$ cat src/rtl/ps2_host_tx.sv
// PS/2 host-to-device command transmitter: request-to-send, 11-clock frame, ACK check.
// Optional macro PS2_HOST_TX_RETRY_EN: retry a failed frame up to twice before reporting error.
module ps2_host_tx #(
   parameter int unsigned INHIBIT_CYCLES = 5000,
   parameter int unsigned FIRST_TIMEOUT  = 750000,
   parameter int unsigned BIT_TIMEOUT    = 100000
) (
   input  logic       clk,
   input  logic       rst,
   input  logic       ps2_clk_async,
   input  logic       ps2_data_async,
   output logic       ps2_clk_oe,
   output logic       ps2_data_oe,
   input  logic [7:0] tx_data,
   input  logic       tx_valid,
   output logic       tx_ready,
   output logic       busy,
   output logic       done,
   output logic       error
);

   typedef enum logic [2:0] {
      IDLE, INHIBIT, RTS, WAIT_FIRST, SEND, WAIT_IDLE, FAIL
   } state_t;

   // INHIBIT lasts one cycle less than the hold; the RTS cycle completes it.
   localparam logic [19:0] INH_LAST = 20'(INHIBIT_CYCLES - 2);
   localparam logic [19:0] FIRST_TO = 20'(FIRST_TIMEOUT);
   localparam logic [19:0] BIT_TO   = 20'(BIT_TIMEOUT);

   state_t      state, state_nx;
   logic [1:0]  clk_sync, data_sync;
   logic        clk_prev;
   logic        fe;
   logic [19:0] cnt;
   logic [3:0]  edge_cnt;
   logic [3:0]  bit_idx;
   logic [9:0]  frame;
   logic        accept;
   logic        cnt_clr;
   logic        edge_set;
   logic        edge_inc;
   logic        fail;
   logic        done_set;
   logic        error_set;
`ifdef PS2_HOST_TX_RETRY_EN
   logic [1:0]  retry_cnt;
   logic        retry_inc;
`endif

   assign fe       = clk_prev & ~clk_sync[1];
   assign bit_idx  = edge_cnt - 4'd1;
   assign busy     = (state != IDLE);
   assign tx_ready = (state == IDLE) & ~done & ~error & ~rst;
   assign accept   = tx_valid & tx_ready;

   always_comb begin
      state_nx  = state;
      cnt_clr   = 1'b0;
      edge_set  = 1'b0;
      edge_inc  = 1'b0;
      fail      = 1'b0;
      done_set  = 1'b0;
      error_set = 1'b0;
`ifdef PS2_HOST_TX_RETRY_EN
      retry_inc = 1'b0;
`endif
      ps2_clk_oe  = 1'b0;
      ps2_data_oe = 1'b0;

      case (state)
         IDLE: begin
            if (accept) state_nx = INHIBIT;
         end
         INHIBIT: begin
            ps2_clk_oe = 1'b1;
            if (cnt >= INH_LAST) state_nx = RTS;
         end
         RTS: begin
            ps2_clk_oe  = 1'b1;
            ps2_data_oe = 1'b1;
            state_nx    = WAIT_FIRST;
         end
         WAIT_FIRST: begin
            ps2_data_oe = 1'b1;
            if (fe) begin
               edge_set = 1'b1;
               state_nx = SEND;
            end else if (cnt >= FIRST_TO) begin
               fail = 1'b1;
            end
         end
         SEND: begin
            ps2_data_oe = ~frame[bit_idx];
            if (fe) begin
               cnt_clr = 1'b1;
               // The 11th falling edge carries the device's acknowledge.
               if (edge_cnt == 4'd10) begin
                  if (data_sync[1]) fail = 1'b1;
                  else              state_nx = WAIT_IDLE;
               end else begin
                  edge_inc = 1'b1;
               end
            end else if (cnt >= BIT_TO) begin
               fail = 1'b1;
            end
         end
         WAIT_IDLE: begin
            if (clk_sync[1] && data_sync[1]) begin
               done_set = 1'b1;
               state_nx = IDLE;
            end else if (cnt >= BIT_TO) begin
               fail = 1'b1;
            end
         end
         FAIL: begin
            error_set = 1'b1;
            state_nx  = IDLE;
         end
         default: state_nx = IDLE;
      endcase

      if (fail) begin
`ifdef PS2_HOST_TX_RETRY_EN
         if (retry_cnt != 2'd2) begin
            retry_inc = 1'b1;
            state_nx  = INHIBIT;
         end else begin
            state_nx  = FAIL;
         end
`else
         state_nx = FAIL;
`endif
      end
   end

   always_ff @(posedge clk) begin
      if (rst) begin
         state     <= IDLE;
         clk_sync  <= 2'b11;
         data_sync <= 2'b11;
         clk_prev  <= 1'b1;
         cnt       <= '0;
         edge_cnt  <= '0;
         frame     <= '0;
         done      <= 1'b0;
         error     <= 1'b0;
      end else begin
         state     <= state_nx;
         clk_sync  <= {clk_sync[0], ps2_clk_async};
         data_sync <= {data_sync[0], ps2_data_async};
         clk_prev  <= clk_sync[1];
         // Counter restarts on every state change and every device clock edge.
         if (state_nx != state || cnt_clr) cnt <= '0;
         else if (cnt != 20'hFFFFF)         cnt <= cnt + 20'd1;
         if (edge_set)      edge_cnt <= 4'd1;
         else if (edge_inc) edge_cnt <= edge_cnt + 4'd1;
         if (accept) frame <= {1'b1, ~^tx_data, tx_data};
         done  <= done_set;
         error <= error_set;
      end
   end

`ifdef PS2_HOST_TX_RETRY_EN
   always_ff @(posedge clk) begin
      if (rst)            retry_cnt <= '0;
      else if (accept)    retry_cnt <= '0;
      else if (retry_inc) retry_cnt <= retry_cnt + 2'd1;
   end
`endif

endmodule

$ cat config.mk
export PLATFORM = asap7
export DESIGN_NAME = ps2_host_tx
export DESIGN_NICKNAME = d
export VERILOG_FILES = /design/src/rtl/ps2_host_tx.sv
export SDC_FILE = /design/constraint.sdc
export NUM_CORES = 1
export LEC_CHECK = 0
export ABC_AREA = 1
export BUFFER_PORTS_ARGS = -buffer_cell BUFx2_ASAP7_75t_R
export CORE_ASPECT_RATIO = 0.7
export CORE_MARGIN = 1
export CORE_UTILIZATION = 50
export CORNER = BC
export DETAILED_ROUTE_END_ITERATION = 8
export PLACE_DENSITY = 0.67
export SLEW_MARGIN = 20
export SYNTH_ARGS = -nofsm -noshare
export SYNTH_HDL_FRONTEND = slang
export SYNTH_SLANG_ARGS = --single-unit
$ cat constraint.sdc
# times in ps, capacitances in fF
create_clock -name clk -period 247 [get_ports clk]
set_input_delay 49.4 -clock clk [delete_from_list [all_inputs] [get_ports clk]]
set_output_delay 49.4 -clock clk [all_outputs]
set_load 2 [all_outputs]
== Word-level counts from Yosys, hierarchy flattened ==
Cells that the tools add are included.

* Add/sub/neg operators: 3
* Order comparisons: 4
* Equality and inequality tests: 9
* Muxes and demuxes: 31
* Bitwise operators: 11
* Reduce and logical (&&, ||, !) cells: 11

{| class="wikitable"
|+ Operators by type and width
! kind !! number
|-
| two-way mux 3 bit || 8
|-
| adder 20 x 1 -> 20 bit, second input constant || 1
|-
| >= comparator 20 x 13 -> 1 bit, second input constant || 1
|-
| >= comparator 20 x 17 -> 1 bit, second input constant || 1
|-
| >= comparator 20 bit, second input constant || 1
|-
| != test 20 bit, second input constant || 1
|-
| two-way mux 1 bit || 19
|-
| case mux 3 bit (6 select lines) || 1
|-
| OR reduction 2 bit || 5
|-
| == test 3 bit, second input constant || 3
|-
| XNOR reduction 8 bit || 1
|-
| == test 3 x 2 -> 1 bit, second input constant || 2
|-
| inverter 1 bit || 6
|-
| bitwise AND 1 bit || 5
|-
| < comparator 4 x 5 -> 1 bit, second input constant || 1
|-
| adder 4 x 1 -> 4 bit, second input constant || 1
|-
| binary-select mux 1 bit (select 4 bit) || 1
|-
| == test 4 bit, second input constant || 1
|-
| subtractor 4 x 1 -> 4 bit, second input constant || 1
|-
| == test 3 x 1 -> 1 bit, second input constant || 1
|-
| logical NOT 3 bit || 1
|-
| != test 3 bit || 1
|-
| case mux 1 bit (3 select lines) || 1
|-
| nonzero test 3 bit || 1
|-
| other kinds (4) || 4
|}

* Flip-flop bits (word level): 44
* Output and inout bits: 6
* Logic and storage cells: 79

== Depth between registers and ports, before layout ==
* Word-level depth: 11
* Depth in mapped cells: 12

== Worst setup path before layout ==
OpenSTA, ideal clock, no wires.

* Path kind: reg-to-reg
* Start point: register cnt[0]
* End point: register cnt[1]
* Library setup time: 11.5 ps
* Data arrival time: 222.0 ps
* Required time: 235.5 ps
* Setup slack: 13.5 ps
* Stages on the path, launching flop included: 11
* Buffers on the path: 0
* Cells stage by stage: DFFHQNx1 NOR2x1 NAND2x2 NOR2x2 NAND3x2 NOR2x2 NAND2x2 NOR2x2 NOR2x2 XOR2x2 NOR3x2

* Word-level cells in the longest chain between the ends: 8
* Elaborated cells on any way between the ends: 17
* Classes of those cells: 1 x add/sub; 3 x order compare; 2 x eq/ne; 9 x mux; 2 x reduce/logical

{| class="wikitable"
|+ RTL lines
! item !! RTL line !! source
|-
| from (decl) || 35 || <nowiki>logic [19:0] cnt;</nowiki>
|-
| from (signal assigned) || 155 || <nowiki>else if (cnt != 20'hFFFFF) cnt <= cnt + 20'd1;</nowiki>
|-
| >= comparator 20 x 17 -> 1 bit / >= comparator 20 bit (equally long branches) || 104, 112, 89 ||
|-
| two-way mux 1 bit (on tied branches) || 104, 112, 89 ||
|-
| two-way mux 1 bit (on tied branches) || 109, 86, 95 ||
|-
| case mux 1 bit (3 select lines) || 71 || <nowiki>case (state)</nowiki>
|-
| two-way mux 3 bit || 123 || <nowiki>if (fail) begin</nowiki>
|-
| != test 3 bit || 154 || <nowiki>if (state_nx != state || cnt_clr) cnt <= '0;</nowiki>
|-
| logical OR 1 bit || 154 ||
|-
| OR reduction 2 bit (no line) || n/a ||
|}

Parallel ways exist; a longest one is shown, timed or not.
A chain may end at the register's enable or synchronous reset.

== Worst setup path in the final report ==
* Start point: register edge_cnt[1]
* End point: output ps2_data_oe

* Word-level cells in the longest chain between the ends: 5

{| class="wikitable"
|+ RTL lines
! item !! RTL line !! source
|-
| from (decl) || 36 || <nowiki>logic [3:0] edge_cnt;</nowiki>
|-
| from (signal assigned) || 157 || <nowiki>else if (edge_inc) edge_cnt <= edge_cnt + 4'd1;</nowiki>
|-
| subtractor 4 x 1 -> 4 bit || 52 || <nowiki>assign bit_idx = edge_cnt - 4'd1;</nowiki>
|-
| binary-select mux 1 bit (select 4 bit) || 94 || <nowiki>ps2_data_oe = ~frame[bit_idx];</nowiki>
|-
| two-way mux 1 bit (not written as such) || 94 ||
|-
| inverter 1 bit || 94 ||
|-
| case mux 1 bit (2 select lines) || 71 ||
|-
| to (decl) || 13 || <nowiki>output logic ps2_data_oe,</nowiki>
|}

Every way passes these cells. The select of a mux whose other input is x is not followed.

==> metrics.md <==
| Metric | Value |
|---|---|
| Status | `finished, violations left` |
| Failing checks | `setup timing` |
| Final setup fails | `1` |
| Clk Latency, worst-skew pair | `roughly 43 ps` |
| Share of the synthesized area in the top cell type | `0.297` |
| Crit path DAT | `208 ps` |
| Bufs on Longest Clock Path | `2` |
| Port buffer count | `18` |
| First-pass GRT wire length | `1170 um` |
| Commonest register cell after synthesis | `DFFHQNx1` |
| Maximum vdd drop | `5.64 mV` |
| GPL Wtd Cong | `0.555` |
| Crit path time final | `258 ps` |
| Ant diodes | `0` |
| Worst hold slack | `18.2 ps` |
| Final non-filler cell total | `435` |
| HPWL after DPL | `544 um` |
| Async set-or-reset flop fraction in the synthesized netlist | `0` |
| Net Sw Frac | `0.258` |
| Worst-Margin Slew | `between 40 and 50 ps` |
| CP max-delay cell | `DFFHQNx1` |
| Pint | `399 uW` |
| Max-slew violation count | `0` |
| Worst slew margin relative to its limit | `0.845` |
| Share of cells above drive strength 1 | `0.332` |
| Detailed Route WL | `roughly 690 um` |
| Hold Crit Class | `in2reg` |
| Routed WL per cell | `1.59 um` |
| Critical Path RT | `198 ps` |
| CP Capture Type | `output pin` |
| Cell taking the most area after synthesis | `DFFHQNx1` |
| Antenna Nets Post-Route | `0` |
| Core area | `83.7 um2` |
| Initial DRC count | `34` |
| CP cell instances | `BUFx3 -> XOR2x2 -> OA211x2 -> OAI21x1 -> AO32x1 -> BUFx3` |
| Register area share after synthesis | `0.297` |
| Final Cycle Share | `1.04` |
| Worst-path maximum fanout | `4` |
| FP Rows | `28` |
| #FFs+latches synth | `44` |
| Top post-synthesis cells by area | `DFFHQNx1 30%, NOR2x1 9.7%, NOR3x1 9.3%` |
| RSZ-0062 raised after global routing | `true` |
| TritonCTS Buffers | `5` |
| Fin nets | `392` |
| Mean Syn Cell Area | `between 0.1 and 0.15 um2` |
| Clk sinks | `44` |
| Die Y | `between 9 and 10 um` |
| CTS tree | `done` |
| Sequential share of power | `0.526` |
| LEAKAGE | `0.0317 uW` |
| Clock tree root driver cell | `BUFx4` |
| Initial Util | `0.517` |
| Maxcap violations | `0` |
| Commonest cells in the netlist | `48 x NOR2x1, 46 x INVx1, 44 x DFFHQNx1` |
| Vias in the first global route | `around 2600` |
| Crit start category | `register` |
| Via count | `2711` |
| Synthesized area | `43.2 um2` |
| Clock network power share | `0.309` |
| Cell with the most instances after synthesis | `NOR2x1` |
| First-pass DRT Iterations | `4` |
| Crit path top cell by count | `BUFx3` |
| Post-synthesis cell count | `342` |
| Vias/cell | `6.23` |
| GRT overflow | `0` |
| Slowest stage delay, CP | `~50 ps` |
| # H-tree levels | `2` |
| Io pins | `19` |
| P per Cell Area | `11200 nW/um2` |
| Cell total after placement | `421` |
| Die ar. | `128 um2` |
| Tot GR Track Use | `0.0705` |
| Number of synthesis warnings | `1` |
| Remaining DRCs | `0` |
| Count of final hold-check violations | `0` |
| Synth unique cells | `32` |
| Final Skew | `3.13 ps` |
| Area grow syn2layout | `11.5%` |
| Min setup slack post-route | `-10.8 ps` |
| Max Freq | `3880 MHz` |
| Largest net degree at the start of global routing | `21` |
| Combinational Power Share | `0.165` |
| Syn nets | `roughly 360` |
| Psw | `between 100 and 150 uW` |
| Die Wd | `between 10 and 15 um` |
| CP Class | `reg2out` |
| Clock Pin Slew Worst Setup and Hold Paths | `19 ps` |
-- per-layer routing --
metal | up-vias | track usage | routed length, um
M7 | - | 0 | 0
M1 | 1149 | - | -
M4 | 16 | 0.0209 | 48
M2 | 1456 | 0.196 | 354
M5 | 0 | 0.0183 | 15
M3 | 90 | 0.112 | 272
M6 | 0 | 0 | 0
-- final timing paths --
kind	slack, ps	endpoint	cells past startpoint	from
min reg2reg	27	clk_sync[1]	1	clk_sync[0]
max	-11	ps2_data_oe	6	edge_cnt[1]
min	18	data_sync[0]	2	ps2_data_async
max reg2reg	13	cnt[13]	11	edge_cnt[0]
-- final cells by class --
| class | instances | area [um2] |
|---|---|---|
| Multi-Input combinational cell | 233 | 26.7 |
| Fill cell | 446 | 35.5 |
| Timing Repair Buffer | 45 | 3.86 |
| Sequential cell | 44 | 12.9 |
| Clock buffer | 7 | 0.816 |
| Inverter | 50 | 2.30 |
| Tap cell | 56 | 1.63 |
-- flip-flops by register name, summed over array words and instances, names as in the netlist --
| signal | count |
|---|---|
| cnt | 20 |
| frame | 10 |
| edge_cnt | 4 |
| state | 3 |
| clk_sync | 2 |
| data_sync | 2 |
| clk_prev | 1 |
| done | 1 |
| error | 1 |
-- timing repair --
action | in CTS | in global routing
setup buffers | 6 | 1
pin swaps | 2 | 1
resized for setup | 6 | 2
hold buffers | 0 | 0
setup endpoints to repair | 1 | 14
-- kinds of logic after synthesis --
| kind of cell | Yosys count | share of synthesized area |
|---|---|---|
| and+or+nand+nor | 149 | 0.374 |
| buffers and inverters | 65 | 0.0866 |
| AOI/OAI and AO/OA | 59 | 0.150 |
| DFF | 44 | 0.297 |
| xor gates and xnor gates | 25 | 0.0927 |
-- worst max-delay path: cells and delay by family (launching register included) --
family          cells  cell delay, ps
compound gates      3              49
xor+xnor            1              29
buf+inv             2              36
flops               1              50
-- cells in the final DEF (no fill, tap or decap), types with 3 or more instances in the layout --
cell and n:
INVx1 44, OA211x2 5, BUFx3 25, BUFx4 5
NOR3x1 25, DFFHQNx1 42, AND3x1 6, INVx2 5
OAI21x1 17, OR2x2 4, OA21x2 13, AOI21x1 14
AND4x1 3, NOR2x2 5, BUFx6f 3, NAND2x1 36
NAND3x1 4, XOR2x2 22, NOR2x1 48, AO21x1 8
BUFx2 18, NAND2x2 5, XNOR2x2 3, AND2x2 7
-- power by group through the flow --
| stage | combinational (uW) | clock, uW | sequential (uW) |
|---|---|---|---|
| after global placement | 88.4 | 0 | 293 |
| final | 88.7 | 166 | 283 |
| after detailed placement | 88.9 | 0 | 293 |
| after global routing | 92.4 | 177 | 283 |
| after floorplan | 74.9 | 0 | 293 |
| after CTS | 89.1 | 169 | 283 |
-- stage by stage --
stage	utilization	total power [uW]	setup WS (ps)	area [um2]	setup TNS, ps
after floorplan	-	368	13.5	43.2	0
after global placement	0.557	382	8.36	46.6	0
after detailed placement	0.557	382	5.49	46.6	0
after CTS	0.575	541	-10.4	48.1	-10.4
after global routing	0.576	552	-17.3	48.2	-17.3
final	0.576	538	-10.8	48.2	-10.8
Note: power is estimated with default switching activity, not from simulation.
